$ cat src/rtl/rv32i_lsu_pkg.sv
// Shared types and constants for the RV32I load/store unit: FSM states,
// byte-enable patterns, funct3 encodings and the alignment/legality checks.
package rv32i_lsu_pkg;

  typedef enum logic [2:0] {
    ST_IDLE = 3'd0,
    ST_REQ  = 3'd1,
    ST_RESP = 3'd2,
    ST_DONE = 3'd3,
    ST_ERR  = 3'd4
  } lsu_state_e;

  localparam logic [3:0] BE_WORD    = 4'b1111;
  localparam logic [3:0] BE_LO_HALF = 4'b0011;
  localparam logic [3:0] BE_HI_HALF = 4'b1100;

  localparam logic [2:0] FUNCT3_LB  = 3'b000;
  localparam logic [2:0] FUNCT3_LH  = 3'b001;
  localparam logic [2:0] FUNCT3_LW  = 3'b010;
  localparam logic [2:0] FUNCT3_LBU = 3'b100;
  localparam logic [2:0] FUNCT3_LHU = 3'b101;
  localparam logic [2:0] FUNCT3_SB  = 3'b000;
  localparam logic [2:0] FUNCT3_SH  = 3'b001;
  localparam logic [2:0] FUNCT3_SW  = 3'b010;

  function automatic logic funct3_illegal(input logic [2:0] func3);
    return (func3 == 3'b011) || (func3[2:1] == 2'b11);
  endfunction

  // Access size comes from func3[1:0] for loads and stores alike.
  function automatic logic misaligned(input logic [2:0] func3, input logic [1:0] addr_lo);
    case (func3[1:0])
      2'b01:   return addr_lo[0];
      2'b10:   return |addr_lo;
      default: return 1'b0;
    endcase
  endfunction

endpackage

$ cat src/rtl/rv32i_load_align.sv
// Selects the addressed byte/half lane of a read word and sign- or
// zero-extends it according to the load funct3.
module rv32i_load_align
  import rv32i_lsu_pkg::*;
#(
  parameter int WIDTH = 32
) (
  input  logic [WIDTH-1:0] i_rdata,
  input  logic [1:0]       i_addr_lo,
  input  logic [2:0]       i_func3,
  output logic [WIDTH-1:0] o_result
);

  logic [7:0]  w_byte;
  logic [15:0] w_half;

  always_comb begin
    // NOTE: every combinational output gets a default first so no latch is inferred.
    w_byte   = i_rdata[{i_addr_lo, 3'b000} +: 8];
    w_half   = i_addr_lo[1] ? i_rdata[31:16] : i_rdata[15:0];
    o_result = i_rdata;
    case (i_func3)
      FUNCT3_LB:  o_result = {{(WIDTH-8){w_byte[7]}}, w_byte};
      FUNCT3_LBU: o_result = {{(WIDTH-8){1'b0}}, w_byte};
      FUNCT3_LH:  o_result = {{(WIDTH-16){w_half[15]}}, w_half};
      FUNCT3_LHU: o_result = {{(WIDTH-16){1'b0}}, w_half};
      default:    o_result = i_rdata;
    endcase
  end

endmodule

$ cat src/rtl/rv32i_lsu.sv
// MEM-stage load/store unit: formats store requests, waits on the memory
// ready handshake, and returns aligned load data while stalling the pipe.
module rv32i_lsu
  import rv32i_lsu_pkg::*;
#(
  parameter int WIDTH      = 32,
  parameter int ADDR_WIDTH = 32
) (
  input  logic                  clk,
  input  logic                  rst,
  input  logic                  i_lsu_valid,
  input  logic                  i_lsu_we,
  input  logic                  i_lsu_re,
  input  logic [ADDR_WIDTH-1:0] i_lsu_addr,
  input  logic [WIDTH-1:0]      i_lsu_wdata,
  input  logic [2:0]            i_lsu_func3,
  output logic                  o_lsu_stall,
  output logic                  o_lsu_done,
  output logic [WIDTH-1:0]      o_lsu_rdata,
  output logic                  o_lsu_fault,
  output logic                  o_mem_req,
  output logic                  o_mem_we,
  output logic [ADDR_WIDTH-1:0] o_mem_addr,
  output logic [3:0]            o_mem_be,
  output logic [WIDTH-1:0]      o_mem_wdata,
  input  logic                  i_mem_ready,
  input  logic [WIDTH-1:0]      i_mem_rdata
);

  lsu_state_e            r_state;
  logic [ADDR_WIDTH-1:0] r_addr;
  logic [1:0]            r_addr_lo;
  logic [2:0]            r_func3;
  logic                  r_we;
  logic [3:0]            r_be;
  logic [WIDTH-1:0]      r_wdata;
  logic [WIDTH-1:0]      r_rdata;

  logic                  w_fault;
  logic [3:0]            w_be;
  logic [WIDTH-1:0]      w_wdata;
  logic [WIDTH-1:0]      w_load_result;

  assign w_fault = funct3_illegal(i_lsu_func3) | misaligned(i_lsu_func3, i_lsu_addr[1:0]);

  // Stores replicate the data across lanes so the memory only needs byte enables.
  always_comb begin
    w_be    = BE_WORD;
    w_wdata = i_lsu_wdata;
    if (i_lsu_we) begin
      case (i_lsu_func3[1:0])
        2'b00: begin
          w_be    = 4'b0001 << i_lsu_addr[1:0];
          w_wdata = {(WIDTH/8){i_lsu_wdata[7:0]}};
        end
        2'b01: begin
          w_be    = i_lsu_addr[1] ? BE_HI_HALF : BE_LO_HALF;
          w_wdata = {(WIDTH/16){i_lsu_wdata[15:0]}};
        end
        default: ;
      endcase
    end
  end

  rv32i_load_align #(.WIDTH(WIDTH)) u_load_align (
    .i_rdata   (i_mem_rdata),
    .i_addr_lo (r_addr_lo),
    .i_func3   (r_func3),
    .o_result  (w_load_result)
  );

  always_ff @(posedge clk) begin
    // NOTE: state is updated with non-blocking assignments so every register samples pre-edge values.
    if (!rst) begin
      r_state   <= ST_IDLE;
      r_addr    <= '0;
      r_addr_lo <= '0;
      r_func3   <= '0;
      r_we      <= 1'b0;
      r_be      <= '0;
      r_wdata   <= '0;
      r_rdata   <= '0;
    end else begin
      case (r_state)
        ST_IDLE: begin
          if (i_lsu_valid) begin
            r_addr    <= {i_lsu_addr[ADDR_WIDTH-1:2], 2'b00};
            r_addr_lo <= i_lsu_addr[1:0];
            r_func3   <= i_lsu_func3;
            r_we      <= i_lsu_we;
            r_be      <= w_be;
            r_wdata   <= w_wdata;
            if (w_fault)                     r_state <= ST_ERR;
            else if (!i_lsu_we && !i_lsu_re) r_state <= ST_DONE;
            else                             r_state <= ST_REQ;
          end
        end
        ST_REQ: begin
          if (i_mem_ready) r_state <= r_we ? ST_DONE : ST_RESP;
        end
        ST_RESP: begin
          r_rdata <= w_load_result;
          r_state <= ST_DONE;
        end
        default: r_state <= ST_IDLE;
      endcase
    end
  end

  assign o_mem_req   = (r_state == ST_REQ);
  assign o_mem_we    = o_mem_req & r_we;
  assign o_mem_addr  = r_addr;
  assign o_mem_be    = r_be;
  assign o_mem_wdata = r_wdata;
  assign o_lsu_done  = (r_state == ST_DONE);
  assign o_lsu_fault = (r_state == ST_ERR);
  assign o_lsu_rdata = r_rdata;
  assign o_lsu_stall = ((r_state == ST_IDLE) & i_lsu_valid) | (r_state == ST_REQ) | (r_state == ST_RESP);

endmodule

$ cat config.mk
export PLATFORM = asap7
export DESIGN_NAME = rv32i_lsu
export DESIGN_NICKNAME = d
export VERILOG_FILES = /design/src/rtl/rv32i_lsu_pkg.sv /design/src/rtl/rv32i_load_align.sv /design/src/rtl/rv32i_lsu.sv
export SDC_FILE = /design/constraint.sdc
export NUM_CORES = 1
export LEC_CHECK = 0
export BUFFER_PORTS_ARGS = -buffer_cell BUFx2_ASAP7_75t_R
export CAP_MARGIN = 10
export CORE_MARGIN = 2
export CORE_UTILIZATION = 50
export CORNER = TC
export CTS_CLUSTER_SIZE = 10
export DETAILED_ROUTE_END_ITERATION = 6
export MAX_ROUTING_LAYER = M5
export PLACE_DENSITY_LB_ADDON = 0.15
export SYNTH_ARGS = -nofsm -noshare
export SYNTH_HDL_FRONTEND = slang
export SYNTH_SLANG_ARGS = --single-unit
$ cat constraint.sdc
# times in ps, capacitances in fF
create_clock -name clk -period 320 [get_ports clk]
set_input_delay 16 -clock clk [delete_from_list [all_inputs] [get_ports clk]]
set_output_delay 16 -clock clk [all_outputs]
set_load 5 [all_outputs]
$ cat asap7_excerpts/config.mk
# From asap7/config.mk (excerpt)
# A value set with ?= is a default, which the design's own settings replace.
export DONT_USE_CELLS          = *x1p*_ASAP7* *xp*_ASAP7*
export DONT_USE_CELLS          += SDF* ICG*
export MIN_ROUTING_LAYER       ?= M2
export MIN_CLK_ROUTING_LAYER   ?= M4
export MAX_ROUTING_LAYER       ?= M7
$ cat asap7_excerpts/tech.lef
# From asap7/lef/asap7_tech_1x_201209.lef (excerpt)
LAYER M2
  TYPE ROUTING ;
  DIRECTION HORIZONTAL ;
  WIDTH 0.018 ;
  PITCH 0.045 0.036 ;
END M2
LAYER M3
  TYPE ROUTING ;
  DIRECTION VERTICAL ;
  PITCH 0.036 ;
  WIDTH 0.018 ;
END M3
LAYER M4
  TYPE ROUTING ;
  DIRECTION HORIZONTAL ;
  PITCH 0.048 ;
  WIDTH 0.024 ;
END M4
LAYER M5
  TYPE ROUTING ;
  DIRECTION VERTICAL ;
  PITCH 0.048 ;
  WIDTH 0.024 ;
END M5
LAYER M6
  TYPE ROUTING ;
  DIRECTION HORIZONTAL ;
  PITCH 0.064 ;
  WIDTH 0.032 ;
END M6
LAYER M7
  TYPE ROUTING ;
  DIRECTION VERTICAL ;
  PITCH 0.064 ;
  WIDTH 0.032 ;
  TYPE ROUTING ;
  DIRECTION VERTICAL ;
END M7
# From asap7/lef/asap7sc7p5t_28_R_1x_220121a.lef (excerpt)
SITE asap7sc7p5t
  CLASS CORE ;
  SIZE 0.054 BY 0.270 ;
END asap7sc7p5t
$ cat asap7_excerpts/setRC.tcl
# From asap7/setRC.tcl (excerpt)
# Resistance in kohm and capacitance in fF, per um of wire. Final timing uses extracted values instead.
set_layer_rc -layer M2 -resistance 4.62311E-02 -capacitance 1.84542E-01
set_layer_rc -layer M3 -resistance 3.63251E-02 -capacitance 1.53955E-01
set_layer_rc -layer M4 -resistance 2.03083E-02 -capacitance 1.89434E-01
set_layer_rc -layer M5 -resistance 1.93005E-02 -capacitance 1.71593E-01
set_layer_rc -layer M6 -resistance 1.18619E-02 -capacitance 1.76146E-01
set_layer_rc -layer M7 -resistance 1.25311E-02 -capacitance 1.47030E-01
set_wire_rc -signal -resistance 3.23151E-02 -capacitance 1.73323E-01
set_wire_rc -clock -resistance 5.13971E-02 -capacitance 1.44549E-01
$ cat asap7_excerpts/cells.lib
/* Parts of the Liberty data used for synthesis and timing (excerpt, values as in the source). It
   holds, for a selection of cell families, the type with the most instances after synthesis of run
   1. Some cells of the worst setup path after layout of run 1 are included. Delay tables are given
   for some arcs of that path, cut to the rows and columns near its slews and loads. The other
   tables are samples, cut to their first index points. Units and nominal conditions, the same in
   each file, are given once. Everything else is left out. */
/* asap7/lib/NLDM/asap7sc7p5t_INVBUF_RVT_TT_nldm_220122.lib.gz */
library (asap7sc7p5t_INVBUF_RVT_TT_nldm_211120) {
  delay_model : table_lookup;
  capacitive_load_unit (1,ff);
  leakage_power_unit : "1pW";
  time_unit : "1ps";
  voltage_unit : "1V";
  nom_temperature : 25;
  nom_voltage : 0.7;
  operating_conditions (PVT_0P7V_25C) {
    process : 1;
    temperature : 25;
    voltage : 0.7;
  }
  lu_table_template (delay_template_7x7_x1) {
    variable_1 : input_net_transition;
    variable_2 : total_output_net_capacitance;
  }
  cell (BUFx2_ASAP7_75t_R) {
    area : 0.0729;
    pin (Y) {
      direction : output;
      function : "A";
      timing () {
        related_pin : "A";
        timing_sense : positive_unate;
        timing_type : combinational;
        cell_fall (delay_template_7x7_x1) {
          index_1 ("5, 10, 20");
          index_2 ("2.88, 5.76");
          values ( \
            "21.5177, 26.7805", \
            "23.2247, 28.4881", \
            "26.8191, 32.0155" \
          );
        }
      }
    }
    pin (A) {
      direction : input;
      capacitance : 0.534279;
    }
  }
  cell (INVx1_ASAP7_75t_R) {
    area : 0.04374;
    leakage_power () {
      value : 51.1588;
    }
    pin (Y) {
      direction : output;
      function : "!A";
    }
    pin (A) {
      direction : input;
      capacitance : 0.619928;
    }
  }
}
/* asap7/lib/NLDM/asap7sc7p5t_OA_RVT_TT_nldm_211120.lib.gz */
library (asap7sc7p5t_OA_RVT_TT_nldm_211120) {
  power_lut_template (power_template_7x7_x1) {
    variable_1 : input_transition_time;
    variable_2 : total_output_net_capacitance;
  }
  cell (OA21x2_ASAP7_75t_R) {
    area : 0.10206;
    leakage_power () {
      value : 177.822;
    }
    pin (Y) {
      direction : output;
      function : "(A1 * B) + (A2 * B)";
      internal_power () {
        related_pin : "B";
        when : "(!A1 * A2)";
        rise_power (power_template_7x7_x1) {
          index_1 ("5, 10, 20");
          index_2 ("1.44, 2.88, 5.76");
          values ( \
            "0.171632, 0.179926, 0.188341", \
            "0.167973, 0.176017, 0.184647", \
            "0.163838, 0.167562, 0.176935" \
          );
        }
      }
    }
    pin (A1) {
      direction : input;
      capacitance : 0.554684;
    }
    pin (A2) {
      direction : input;
      capacitance : 0.584891;
    }
    pin (B) {
      direction : input;
      capacitance : 0.572654;
    }
  }
}
/* asap7/lib/NLDM/asap7sc7p5t_SEQ_RVT_TT_nldm_220123.lib */
library (asap7sc7p5t_SEQ_RVT_TT_nldm_220123) {
  lu_table_template (delay_template_7x7) {
    variable_1 : input_net_transition;
    variable_2 : total_output_net_capacitance;
  }
  power_lut_template (passive_power_template_7x1) {
    variable_1 : input_transition_time;
  }
  cell (DFFHQNx1_ASAP7_75t_R) {
    area : 0.2916;
    leakage_power () {
      value : 229.737;
    }
    pin (QN) {
      direction : output;
      function : "IQN";
    }
    pin (CLK) {
      direction : input;
      capacitance : 0.474736;
      internal_power () {
        when : "(!D * !QN)";
        fall_power (passive_power_template_7x1) {
          index_1 ("5, 10");
          values ( \
            "0.573837, 0.570405" \
          );
        }
      }
    }
    pin (D) {
      direction : input;
      capacitance : 0.558822;
    }
    ff (IQN,IQNN) {
      clocked_on : "CLK";
      next_state : "!D";
    }
  }
  cell (DFFHQNx2_ASAP7_75t_R) {
    area : 0.30618;
    pin (QN) {
      direction : output;
      function : "IQN";
      timing () {
        related_pin : "CLK";
        timing_sense : non_unate;
        timing_type : rising_edge;
        cell_fall (delay_template_7x7) {
          index_1 ("10, 20, 40");
          index_2 ("2.88, 5.76");
          values ( \
            "64.7409, 74.138", \
            "68.0518, 77.445", \
            "73.7106, 83.1076" \
          );
        }
      }
    }
    pin (CLK) {
      direction : input;
      capacitance : 0.474859;
    }
    pin (D) {
      direction : input;
      capacitance : 0.559029;
    }
    ff (IQN,IQNN) {
      clocked_on : "CLK";
      next_state : "!D";
    }
  }
}
/* asap7/lib/NLDM/asap7sc7p5t_SIMPLE_RVT_TT_nldm_211120.lib.gz */
library (asap7sc7p5t_SIMPLE_RVT_TT_nldm_211120) {
  lu_table_template (delay_template_7x7_x1) {
    variable_1 : input_net_transition;
    variable_2 : total_output_net_capacitance;
  }
  cell (AND2x2_ASAP7_75t_R) {
    area : 0.08748;
    pin (Y) {
      direction : output;
      function : "(A * B)";
      timing () {
        related_pin : "B";
        timing_sense : positive_unate;
        timing_type : combinational;
        cell_fall (delay_template_7x7_x1) {
          index_1 ("20, 40");
          index_2 ("1.44, 2.88, 5.76");
          values ( \
            "24.3725, 27.4639, 32.7735", \
            "30.8326, 34.0313, 39.3245" \
          );
        }
      }
    }
    pin (A) {
      direction : input;
      capacitance : 0.483326;
    }
    pin (B) {
      direction : input;
      capacitance : 0.526322;
    }
  }
  cell (AND2x4_ASAP7_75t_R) {
    area : 0.1458;
    pin (Y) {
      direction : output;
      function : "(A * B)";
      timing () {
        related_pin : "B";
        timing_sense : positive_unate;
        timing_type : combinational;
        cell_fall (delay_template_7x7_x1) {
          index_1 ("10, 20");
          index_2 ("11.52, 23.04, 46.08");
          values ( \
            "28.2811, 37.9827, 56.8738", \
            "31.7598, 41.4438, 60.4536" \
          );
        }
      }
    }
    pin (A) {
      direction : input;
      capacitance : 1.02282;
    }
    pin (B) {
      direction : input;
      capacitance : 0.986417;
    }
  }
  cell (OR3x1_ASAP7_75t_R) {
    area : 0.08748;
    pin (Y) {
      direction : output;
      function : "(A) + (B) + (C)";
      timing () {
        related_pin : "B";
        timing_sense : positive_unate;
        timing_type : combinational;
        cell_fall (delay_template_7x7_x1) {
          index_1 ("40, 80");
          index_2 ("0.72, 1.44");
          values ( \
            "35.4464, 39.0772", \
            "42.1911, 46.0072" \
          );
        }
      }
    }
    pin (A) {
      direction : input;
      capacitance : 0.591509;
    }
    pin (B) {
      direction : input;
      capacitance : 0.553062;
    }
    pin (C) {
      direction : input;
      capacitance : 0.553348;
    }
  }
}
Cells and area after synthesis of run 1, for the excerpt's cell types --
Cells by type:
- INVx1 | number 113, area of all instances 4.943 um^2
- DFFHQNx1 | number 107, area of all instances 31.201 um^2
- OA21x2 | number 94, area of all instances 9.594 um^2
- AND2x2 | number 32, area of all instances 2.799 um^2
- BUFx2 | number 31, area of all instances 2.260 um^2
- OR3x1 | number 2, area of all instances 0.175 um^2
- AND2x4 | number 1, area of all instances 0.146 um^2
- other types (19) | number 267, area of all instances 27.833 um^2
- all cells | number 647, area of all instances 78.951 um^2

Cell delays on the worst setup path of the routed design of run 1 --
Extracted parasitics: loads include the wires, and delays are computed at the effective capacitance, not at the whole load.
Launch: path type register to output, clock arrival at the launching flip-flop 66.5 ps
Arcs:
- DFFHQNx2 | arc CLK to QN, edge in and out rise to fall, input wire delay 0.0 ps, slew at the input 29.9 ps, load 4.49 fF, cell delay 75.9 ps
- AND2x2 | arc B to Y, edge in and out fall to fall, input wire delay 0.3 ps, slew at the input 37.7 ps, load 3.82 fF, cell delay 34.9 ps
- AND2x4 | arc B to Y, edge in and out fall to fall, input wire delay 0.2 ps, slew at the input 18.7 ps, load 24.74 fF, cell delay 34.7 ps
- OR3x1 | arc B to Y, edge in and out fall to fall, input wire delay 14.0 ps, slew at the input 67.1 ps, load 0.61 fF, cell delay 39.4 ps
- BUFx2 | arc A to Y, edge in and out fall to fall, input wire delay 0.0 ps, slew at the input 12.2 ps, load 5.35 fF, cell delay 28.1 ps
At the end point: data arrival time 294.9 ps, required time 304.0 ps, path slack 9.1 ps

==> run_summary.xml, run 1 <==
<?xml version="1.0" encoding="UTF-8"?>
<metrics>
  <group name="die">
    <metric name="fp.coreArea" unit="µm²">152</metric>
    <metric name="top_level_ports" unit="">210</metric>
    <metric name="die_w" unit="µm">16.6</metric>
    <metric name="floorplan.rows" unit="">45</metric>
    <metric name="starting_density" unit="">0.521</metric>
    <metric name="fp.dieArea" unit="µm²">274</metric>
    <metric name="dieHeight" unit="µm">16.6</metric>
  </group>
  <group name="global_route">
    <metric name="overall_overflow_remaining_after_global_route" unit="">0</metric>
    <metric name="number_of_global_route_vias_before_repair" unit="">6907</metric>
    <metric name="grt_first_pass_wirelength" unit="µm">3580</metric>
    <metric name="grt_max_degree" unit="">67</metric>
    <metric name="global_route.usage.total" unit="">0.130</metric>
  </group>
  <group name="worst_setup_path">
    <metric name="path_class" unit="">reg2out</metric>
    <metric name="worst_ep_required_time" unit="ps">304</metric>
    <metric name="setup.reg_to_reg.worst_slack" unit="ps">52</metric>
    <metric name="worst_ep_arrival_time" unit="ps">295</metric>
    <metric name="startpoint_type" unit="">flip-flop</metric>
    <metric name="timing.critical_path.fanout_max" unit="">32</metric>
    <metric name="crit_path_end_kind" unit="">output pin</metric>
  </group>
  <group name="power">
    <metric name="power_per_cell_area" unit="mW/mm²">13400</metric>
    <metric name="cellLeakagePower" unit="nW">98.4</metric>
    <metric name="overall_power_consumption" unit="mW">1.42</metric>
    <metric name="irDropWorstVdd" unit="mV">4.14</metric>
  </group>
  <group name="route">
    <metric name="detail_route.wl_per_cell" unit="µm">2.25</metric>
    <metric name="detailroute.via_count" unit="">7174</metric>
    <metric name="drc_errors" unit="">0</metric>
    <metric name="m2Wirelength" unit="µm">795</metric>
    <metric name="number_of_vias_per_cell" unit="">6.84</metric>
    <metric name="route.m3.wl" unit="µm">1100</metric>
    <metric name="drtAntennaViolNets" unit="">0</metric>
    <metric name="routed-wl-m4" unit="µm">286</metric>
    <metric name="drtIter0Drc" unit="">210</metric>
    <metric name="routed_wl" unit="µm">2360</metric>
    <metric name="drt-pass1-iter-count" unit="">4</metric>
  </group>
  <group name="synthesis">
    <metric name="synth-warning-count" unit="">1</metric>
    <metric name="mappedNetlistArea" unit="µm²">79.0</metric>
    <metric name="yosys_register_bits" unit="">107</metric>
    <metric name="synthCells" unit="">647</metric>
    <metric name="synth.yosys.seq_area_share" unit="">0.395</metric>
    <metric name="synthDominantAreaCellType" unit="">DFFHQNx1_ASAP7_75t_R</metric>
    <metric name="number_of_library_cell_types_mapped_by_synthesis" unit="">26</metric>
    <metric name="synth_top_area_share" unit="">0.395</metric>
    <metric name="ys_top_cells_by_area" unit="">DFFHQNx1_ASAP7_75t_R, OA21x2_ASAP7_75t_R, OA211x2_ASAP7_75t_R</metric>
    <metric name="synth_area_per_cell" unit="µm²">0.122</metric>
  </group>
  <group name="finish">
    <metric name="drive_above_1_share" unit="">0.647</metric>
    <metric name="final-instance-count-excl-fill" unit="">1049</metric>
    <metric name="antennaDiodeCount" unit="">0</metric>
    <metric name="area.growth.synth_to_final" unit="%">33.6</metric>
    <metric name="nFillCells" unit="">759</metric>
    <metric name="final_core_util" unit="">0.696</metric>
    <metric name="mostFrequentLayoutCells" unit="">BUFx2_ASAP7_75t_R, INVx1_ASAP7_75t_R, DFFHQNx1_ASAP7_75t_R</metric>
    <metric name="design.final.nets" unit="">1059</metric>
    <metric name="most_common_cell_after_layout_fill_and_taps_aside" unit="">BUFx2_ASAP7_75t_R</metric>
  </group>
  <group name="clock_tree">
    <metric name="clkSlewWorstSetupHoldPaths" unit="ps">32</metric>
    <metric name="cts-buffers-inserted" unit="">9</metric>
    <metric name="cts_tree" unit="">done</metric>
    <metric name="cts.path.max_buffers" unit="">2</metric>
    <metric name="clock_sink_count" unit="">107</metric>
    <metric name="root_buffer" unit="">BUFx4_ASAP7_75t_R</metric>
    <metric name="cts_htree_levels" unit="">3</metric>
    <metric name="worstSkewPairLatency" unit="ps">67</metric>
  </group>
  <group name="timing">
    <metric name="totalNegativeSetupSlack" unit="ps">0</metric>
    <metric name="hold-worst-slack" unit="ps">3.68</metric>
    <metric name="setup_repair_after_global_routing_missed_its_margin" unit="">no</metric>
    <metric name="finClkSkew" unit="ps">3.83</metric>
    <metric name="period_share" unit="">0.972</metric>
    <metric name="fmax" unit="GHz">3.22</metric>
    <metric name="report.final.slew_viol_count" unit="">0</metric>
    <metric name="finalCriticalPeriod" unit="ps">311</metric>
    <metric name="hold_violations" unit="">0</metric>
    <metric name="slew-limit-headroom" unit="">0.567</metric>
    <metric name="final-setup-viol-count" unit="">0</metric>
    <metric name="worstMarginPinSlew" unit="ps">139</metric>
  </group>
  <group name="job">
    <metric name="max_cap_violations" unit="">0</metric>
  </group>
  <group name="place">
    <metric name="globalplace.congestion" unit="">0.636</metric>
    <metric name="place.detailed.hpwl" unit="µm">1670</metric>
    <metric name="port_buffers" unit="">207</metric>
    <metric name="placed_cells_incl_taps" unit="">905</metric>
  </group>
  <group name="run_status">
    <metric name="result_of_the_run" unit="">completed</metric>
  </group>
  <group name="worst_hold_path">
    <metric name="hold_class" unit="">in2reg</metric>
  </group>
</metrics>
[critical path: stages, from the launching register on]
cell                  delay [ps]
DFFHQNx2_ASAP7_75t_R          76
AND2x2_ASAP7_75t_R            35
AND2x4_ASAP7_75t_R            35
OR3x1_ASAP7_75t_R             39
BUFx2_ASAP7_75t_R             28
[metal layers]
| layer | part of all wire | up-vias | track usage |
|---|---|---|---|
| M4 | 0.12 | 139 | 0.0450 |
| M2 | 0.34 | 3725 | 0.201 |
| M7 | 0 | - | - |
| M3 | 0.47 | 514 | 0.193 |
| M5 | 0.075 | 0 | 0.0530 |
| M6 | 0 | 0 | - |
| M1 | - | 2796 | - |
[synth_stat cells, drive strengths merged]
cell,instances
AO221,10
AO21,66
AND4,2
OA211,74
OR3,2
OR2,46
NOR2,3
OA21,94
AND2,33
AO31,1
DFFHQN,107
INV,113
OR4,1
BUF,50
AO211,1
AND3,21
AOI211,1
TIELO,1
AO32,1
AO222,7
NAND2,13
[path summary, 6_finish.rpt]
path | depth (start not counted) | end | start
hold / removal | 4 | o_lsu_rdata[17] | i_mem_rdata[17]
setup / recovery | 4 | o_lsu_stall | r_state[0]
setup reg to reg | 5 | o_mem_wdata[25] | r_state[0]
hold reg to reg | 3 | o_mem_be[3] | o_mem_be[3]
[power breakdown]
| group | total [mW] | leakage (nW) | switching, mW | internal, mW |
|---|---|---|---|---|
| clock | 0.309 | 3.99 | 0.137 | 0.173 |
| combinational | 0.591 | 70.3 | 0.311 | 0.280 |
| sequential | 0.516 | 24.1 | 0.0227 | 0.493 |
| total | 1.42 | 98.4 | 0.471 | 0.945 |
[cell families (layout without fill, tap and decap cells)]
kind of cell	after synthesis	count (layout)	synth area share
and+or+nand+nor	121	121	0.136
DFF	107	107	0.395
other	1	2	0.000554
AOI/OAI and AO/OA	255	255	0.348
buffers and inverters	163	474	0.121
[metrics by stage]
| stage | cell area (µm²) | setup slack [ps] |
|---|---|---|
| 2_1_floorplan | 79.0 | 96.2 |
| 4_1_cts | 105 | 5.23 |
| 5_1_grt | 106 | 0.117 |
| 3_5_place_dp | 93.3 | 54.2 |
| 3_3_place_gp | 93.3 | 59.0 |
| 6_report | 106 | 9.07 |
[flip-flops by register name, indices dropped and copies added (netlist names)]
register	flops
o_mem_wdata	32
r_state	3
o_mem_addr	30
r_addr_lo	2
o_mem_be	4
o_lsu_rdata	32
r_we	1
r_func3	3
[layout make-up]
cell class / instances / area [µm²] / share of cell area
Multi-Input combinational cell: 376 / 38.2 / 0.362
Tie cell: 2 / 0.0875 / 0.000829
Inverter: 113 / 4.96 / 0.0470
Tap cell: 90 / 2.62 / 0.0249
Clock inverter: 2 / 0.146 / 0.00138
Timing Repair Buffer: 345 / 25.6 / 0.243
Sequential cell: 107 / 31.2 / 0.296
Clock buffer: 14 / 2.64 / 0.0250
[repair_timing]
action | CTS | global route
gates resized for setup | 1 | 2
setup buffers | 0 | 3
hold buffers | 123 | 2
setup endpoints to repair | 1 | 1
hold endpoints to repair | 86 | 2
(Power assumes the default switching activity.)
==> inputs of run 2 (changes only) <==
- CTS_BUF_LIST: unset -> BUFx4_ASAP7_75t_R
==> run 2 against run 1 <==
Clock-buffer cell count fell by 5. Cell count fell by 0.19%. Sequential share of layout area rose by 0.42 points. Via count rose by 0.36%. Register-to-register slack barely moved. Combinational power barely moved. Global-route usage barely moved. Clock power fell by 36%. Critical endpoint unchanged.
==> run_summary.xml, run 2 (same netlist as run 1, synthesis figures left out) <==
<?xml version="1.0" encoding="UTF-8"?>
<metrics>
  <group name="clock_tree">
    <metric name="clock_sink_count" unit="">107</metric>
    <metric name="clkSlewWorstSetupHoldPaths" unit="ps">33</metric>
    <metric name="worstSkewPairLatency" unit="ps">67</metric>
    <metric name="cts_tree" unit="">done</metric>
    <metric name="cts-buffers-inserted" unit="">9</metric>
    <metric name="cts.path.max_buffers" unit="">2</metric>
    <metric name="root_buffer" unit="">BUFx4_ASAP7_75t_R</metric>
    <metric name="cts_htree_levels" unit="">3</metric>
  </group>
  <group name="job">
    <metric name="max_cap_violations" unit="">0</metric>
  </group>
  <group name="power">
    <metric name="share_comb_of_total_power" unit="">0.453</metric>
    <metric name="cell_internal_pwr" unit="mW">0.832</metric>
    <metric name="power_per_cell_area" unit="mW/mm²">12500</metric>
    <metric name="clock_network_fraction_of_total_power" unit="">0.151</metric>
    <metric name="net-switching-power" unit="mW">0.470</metric>
    <metric name="irDropWorstVdd" unit="mV">3.38</metric>
    <metric name="swShare" unit="">0.361</metric>
    <metric name="cellLeakagePower" unit="nW">95.9</metric>
    <metric name="share_seq_of_total_power" unit="">0.396</metric>
  </group>
  <group name="place">
    <metric name="dpl-instance-area" unit="µm²">93.3</metric>
    <metric name="port_buffers" unit="">207</metric>
    <metric name="globalplace.congestion" unit="">0.636</metric>
    <metric name="place.detailed.hpwl" unit="µm">1670</metric>
  </group>
  <group name="global_route">
    <metric name="overall_overflow_remaining_after_global_route" unit="">0</metric>
    <metric name="grt_first_pass_wirelength" unit="µm">3570</metric>
    <metric name="grt_max_degree" unit="">67</metric>
    <metric name="number_of_global_route_vias_before_repair" unit="">6898</metric>
    <metric name="global_route.usage.total" unit="">0.130</metric>
  </group>
  <group name="route">
    <metric name="drc_errors" unit="">0</metric>
    <metric name="drtIter0Drc" unit="">242</metric>
    <metric name="number_of_vias_per_cell" unit="">6.88</metric>
    <metric name="detailroute.via_count" unit="">7200</metric>
    <metric name="detail_route.wl_per_cell" unit="µm">2.25</metric>
    <metric name="routed_wl" unit="µm">2350</metric>
    <metric name="drt-pass1-iter-count" unit="">4</metric>
    <metric name="drtAntennaViolNets" unit="">0</metric>
  </group>
  <group name="worst_setup_path">
    <metric name="crit_path_end_kind" unit="">output pin</metric>
    <metric name="path_class" unit="">reg2out</metric>
    <metric name="worst_path_max_delay_cell" unit="">DFFHQNx1_ASAP7_75t_R</metric>
    <metric name="timing.critical_path.fanout_max" unit="">32</metric>
    <metric name="slowest_delay" unit="ps">73</metric>
    <metric name="timing.critical_path.cells" unit="">INVx1 &gt; AND2x6 &gt; OR3x1 &gt; BUFx2</metric>
    <metric name="startpoint_type" unit="">flip-flop</metric>
    <metric name="worst_ep_required_time" unit="ps">304</metric>
    <metric name="worstPathBufferInverterCount" unit="">2</metric>
    <metric name="critical-path-top-delay-family" unit="">simple AND/OR/NAND/NOR gates</metric>
    <metric name="worst_ep_arrival_time" unit="ps">293</metric>
  </group>
  <group name="timing">
    <metric name="final-setup-viol-count" unit="">0</metric>
    <metric name="hold_violations" unit="">0</metric>
    <metric name="totalNegativeSetupSlack" unit="ps">0</metric>
    <metric name="slew-limit-headroom" unit="">0.681</metric>
    <metric name="finalCriticalPeriod" unit="ps">309</metric>
    <metric name="setup_repair_after_global_routing_missed_its_margin" unit="">no</metric>
    <metric name="hold-worst-slack" unit="ps">1.97</metric>
    <metric name="report.final.slew_viol_count" unit="">0</metric>
    <metric name="fmax" unit="GHz">3.24</metric>
    <metric name="period_share" unit="">0.966</metric>
    <metric name="finClkSkew" unit="ps">3.85</metric>
    <metric name="worstMarginPinSlew" unit="ps">102</metric>
  </group>
  <group name="die">
    <metric name="floorplan.rows" unit="">45</metric>
    <metric name="die_w" unit="µm">16.6</metric>
    <metric name="top_level_ports" unit="">210</metric>
    <metric name="dieHeight" unit="µm">16.6</metric>
    <metric name="fp.dieArea" unit="µm²">274</metric>
    <metric name="fp.coreArea" unit="µm²">152</metric>
    <metric name="starting_density" unit="">0.521</metric>
  </group>
  <group name="finish">
    <metric name="area.growth.synth_to_final" unit="%">31.7</metric>
    <metric name="antennaDiodeCount" unit="">0</metric>
    <metric name="drive_above_1_share" unit="">0.645</metric>
    <metric name="final_design_area_no_fill" unit="µm²">104</metric>
    <metric name="design.final.nets" unit="">1057</metric>
    <metric name="mostFrequentLayoutCells" unit="">BUFx2_ASAP7_75t_R, INVx1_ASAP7_75t_R, DFFHQNx1_ASAP7_75t_R</metric>
    <metric name="most_common_cell_after_layout_fill_and_taps_aside" unit="">BUFx2_ASAP7_75t_R</metric>
  </group>
  <group name="worst_hold_path">
    <metric name="hold_class" unit="">in2reg</metric>
  </group>
  <group name="run_status">
    <metric name="result_of_the_run" unit="">completed</metric>
  </group>
</metrics>
==> run 2: changes by cell type in the layout (fill, tap and decap cells not counted), sizes merged <==
cell  delta
BUF      -7
INV      +5
==> run 2: tightest hold or removal path: stages <==
cell and delay, ps:
BUFx2_ASAP7_75t_R 15, BUFx2_ASAP7_75t_R 18, AO21x1_ASAP7_75t_R 19, OA21x2_ASAP7_75t_R 22
==> run 2: final cells by class <==
class / instances / area (µm²)
clock buffer: 9 / 0.919
clock inverter: 7 / 0.525
fill: 766 / 47.5
inverter: 113 / 4.94
multi-input combinational: 376 / 38.2
sequential: 107 / 31.2
tap: 90 / 2.62
tie: 2 / 0.0875
timing repair buffer: 343 / 25.5
==> run 2: worst paths after layout <==
check                          to             from  cells after the start  slack, ps
setup / recovery      o_lsu_stall       r_state[1]                      4         11
hold / removal    o_lsu_rdata[18]  i_mem_rdata[18]                      4          2
setup reg to reg  o_lsu_rdata[13]       r_state[1]                      5         51
hold reg to reg       o_mem_be[3]      o_mem_be[3]                      3         82
==> run 2: power groups by stage <==
stage	sequential [mW]	combinational (mW)	clock [mW]
5_1_grt	0.519	0.614	0.208
3_3_place_gp	0.533	0.553	0
6_report	0.516	0.590	0.197
2_1_floorplan	0.531	0.457	0
4_1_cts	0.516	0.586	0.198
3_5_place_dp	0.534	0.558	0
==> run 2: per-layer routing <==
metal / up-vias / wire length, µm / GRT usage
M7: - / 0 / -
M6: 0 / 0 / -
M5: 0 / 174 / 0.0519
M4: 137 / 274 / 0.0456
M3: 524 / 1110 / 0.193
M2: 3747 / 798 / 0.200
M1: 2792 / - / -
==> run 2: through the flow <==
step	cells	worst slack, ps	total power [mW]	util
3_5_place_dp	905	54.2	1.09	0.615
6_report	1047	10.9	1.30	0.686
5_1_grt	1047	0.517	1.34	0.686
3_3_place_gp	905	59.0	1.09	0.615
2_1_floorplan	648	96.2	0.987	-
4_1_cts	1044	4.99	1.30	0.684
==> run 2: what timing repair did <==
item	4_1_cts	5_1_grt
setup buffers	0	2
setup endpoints to repair	1	1
hold buffers	123	1
hold endpoints to repair	86	1
gates resized for setup	1	2
==> inputs of run 3 (changes only) <==
- HOLD_SLACK_MARGIN: unset -> 2.0
- PLACE_DENSITY: unset -> 0.83
- PLACE_DENSITY_LB_ADDON: 0.15 -> unset
==> run 3 against run 2 <==
Register-to-register slack worse by 3 ps. Worst hold slack better by 3.7 ps. Clock power down 3%. Clock skew up 0.070 ps. Worst setup slack worse by 4.2 ps. Flip-flop and latch count unchanged. Clock-buffer cell count up 1. Critical path depth unchanged. Final area about the same. Combinational power about the same. Largest cell class unchanged.
==> run_summary.xml, run 3 (same netlist as run 1, synthesis figures left out) <==
<?xml version="1.0" encoding="UTF-8"?>
<metrics>
  <group name="finish">
    <metric name="multiInputGateArea" unit="µm²">38.2</metric>
    <metric name="antennaDiodeCount" unit="">0</metric>
    <metric name="final-instance-count-excl-fill" unit="">1047</metric>
    <metric name="mostFrequentLayoutCells" unit="">BUFx2_ASAP7_75t_R, INVx1_ASAP7_75t_R, DFFHQNx1_ASAP7_75t_R</metric>
    <metric name="regArea" unit="µm²">31.2</metric>
    <metric name="most_common_cell_after_layout_fill_and_taps_aside" unit="">BUFx2_ASAP7_75t_R</metric>
    <metric name="area.growth.synth_to_final" unit="%">31.7</metric>
    <metric name="nFillCells" unit="">726</metric>
    <metric name="design.final.nets" unit="">1058</metric>
    <metric name="drive_above_1_share" unit="">0.647</metric>
  </group>
  <group name="job">
    <metric name="max_cap_violations" unit="">0</metric>
  </group>
  <group name="worst_setup_path">
    <metric name="worst_ep_required_time" unit="ps">304</metric>
    <metric name="path_class" unit="">reg2out</metric>
    <metric name="worst_ep_arrival_time" unit="ps">297</metric>
    <metric name="setup.reg_to_reg.worst_slack" unit="ps">48</metric>
    <metric name="crit_path_end_kind" unit="">output pin</metric>
    <metric name="timing.critical_path.fanout_max" unit="">32</metric>
    <metric name="timing.reg2reg.worst_path_depth" unit="">4</metric>
    <metric name="startpoint_type" unit="">flip-flop</metric>
  </group>
  <group name="timing">
    <metric name="finClkSkew" unit="ps">3.92</metric>
    <metric name="report.final.slew_viol_count" unit="">0</metric>
    <metric name="finalCriticalPeriod" unit="ps">313</metric>
    <metric name="worstMarginPinSlew" unit="ps">161</metric>
    <metric name="totalNegativeSetupSlack" unit="ps">0</metric>
    <metric name="hold_violations" unit="">0</metric>
    <metric name="setup_repair_after_global_routing_missed_its_margin" unit="">no</metric>
    <metric name="slew-limit-headroom" unit="">0.498</metric>
    <metric name="final-setup-viol-count" unit="">0</metric>
    <metric name="fmax" unit="GHz">3.19</metric>
    <metric name="period_share" unit="">0.979</metric>
  </group>
  <group name="route">
    <metric name="drc_errors" unit="">0</metric>
    <metric name="detailroute.via_count" unit="">7327</metric>
    <metric name="number_of_vias_per_cell" unit="">7.00</metric>
    <metric name="drt-pass1-iter-count" unit="">4</metric>
    <metric name="drtAntennaViolNets" unit="">0</metric>
    <metric name="detail_route.wl_per_cell" unit="µm">2.22</metric>
    <metric name="drtIter0Drc" unit="">218</metric>
    <metric name="routed_wl" unit="µm">2320</metric>
  </group>
  <group name="die">
    <metric name="starting_density" unit="">0.521</metric>
    <metric name="fp.dieArea" unit="µm²">274</metric>
    <metric name="die_w" unit="µm">16.6</metric>
    <metric name="top_level_ports" unit="">210</metric>
    <metric name="floorplan.rows" unit="">45</metric>
    <metric name="dieHeight" unit="µm">16.6</metric>
    <metric name="fp.coreArea" unit="µm²">152</metric>
  </group>
  <group name="clock_tree">
    <metric name="cts.path.max_buffers" unit="">2</metric>
    <metric name="root_buffer" unit="">BUFx4_ASAP7_75t_R</metric>
    <metric name="cts-buffers-inserted" unit="">9</metric>
    <metric name="cts_htree_levels" unit="">3</metric>
    <metric name="clkSlewWorstSetupHoldPaths" unit="ps">30</metric>
    <metric name="clock_sink_count" unit="">107</metric>
    <metric name="cts_tree" unit="">done</metric>
    <metric name="worstSkewPairLatency" unit="ps">66</metric>
  </group>
  <group name="worst_hold_path">
    <metric name="hold_class" unit="">in2reg</metric>
    <metric name="min_delay_path_depth" unit="">4</metric>
  </group>
  <group name="global_route">
    <metric name="global_route.usage.total" unit="">0.128</metric>
    <metric name="grt_first_pass_wirelength" unit="µm">3520</metric>
    <metric name="number_of_global_route_vias_before_repair" unit="">6810</metric>
    <metric name="grt_max_degree" unit="">67</metric>
    <metric name="overall_overflow_remaining_after_global_route" unit="">0</metric>
  </group>
  <group name="run_status">
    <metric name="result_of_the_run" unit="">completed</metric>
  </group>
  <group name="power">
    <metric name="irDropWorstVdd" unit="mV">3.89</metric>
    <metric name="overall_power_consumption" unit="mW">1.30</metric>
    <metric name="cellLeakagePower" unit="nW">95.7</metric>
    <metric name="power_per_cell_area" unit="mW/mm²">12500</metric>
  </group>
  <group name="place">
    <metric name="placed_cells_incl_taps" unit="">903</metric>
    <metric name="port_buffers" unit="">207</metric>
    <metric name="globalplace.congestion" unit="">0.633</metric>
    <metric name="place.detailed.hpwl" unit="µm">1630</metric>
  </group>
</metrics>
## run 3: changes by cell type in the layout (fill, tap and decap cells not counted), sizes merged
cell	previous run	this run
BUF	352	354
INV	120	118
## run 3: routing by layer
metal	vias up	routed length (µm)	track usage
M4	157	303	0.0422
M5	0	200	0.0530
M3	612	1050	0.189
M2	3765	767	0.198
M6	0	0	-
M7	-	0	-
M1	2793	-	-
## run 3: repair_timing
item / 4_1_cts / 5_1_grt
setup buffers: 0 / 2
gates resized for setup: 2 / 6
hold buffers: 126 / 1
hold endpoints to repair: 86 / 1
setup endpoints to repair: 1 / 1
## run 3: worst max-delay path: stages, from the launching register on
cell	delay, ps
DFFHQNx1_ASAP7_75t_R	74
AND2x2_ASAP7_75t_R	39
AND2x6_ASAP7_75t_R	34
OR3x1_ASAP7_75t_R	40
BUFx2_ASAP7_75t_R	29
## run 3: area by class of cell
type                       instances  share of cell area
clock inverter                     5             0.00351
inverter                         113              0.0477
tap                               90              0.0252
tie                                2            0.000842
clock buffer                      10             0.00982
sequential                       107               0.300
timing repair buffer             344               0.245
multi-input combinational        376               0.368
## run 3: stage by stage
stage	area, µm²	setup WS, ps	hold WS, ps	utilization
floorplan	79.0	96.2	35.4	-
global placement	93.0	56.0	51.8	0.613
detailed placement	93.0	50.8	51.9	0.613
CTS	104	1.56	2.42	0.684
global route	104	1.69	2.34	0.686
finish	104	6.69	5.66	0.686
## run 3: report_power, final
group / switching (mW) / leakage [nW] / internal [mW]
clock: 0.129 / 1.58 / 0.0626
combinational: 0.310 / 70.0 / 0.279
sequential: 0.0229 / 24.2 / 0.493
total: 0.462 / 95.7 / 0.835
## run 3: worst paths after layout
path,startpoint,endpoint
setup / recovery,r_state[2],o_lsu_stall
hold / removal,i_mem_rdata[18],o_lsu_rdata[18]
setup reg to reg,r_state[2],o_mem_addr[9]
hold reg to reg,o_lsu_rdata[9],o_lsu_rdata[9]
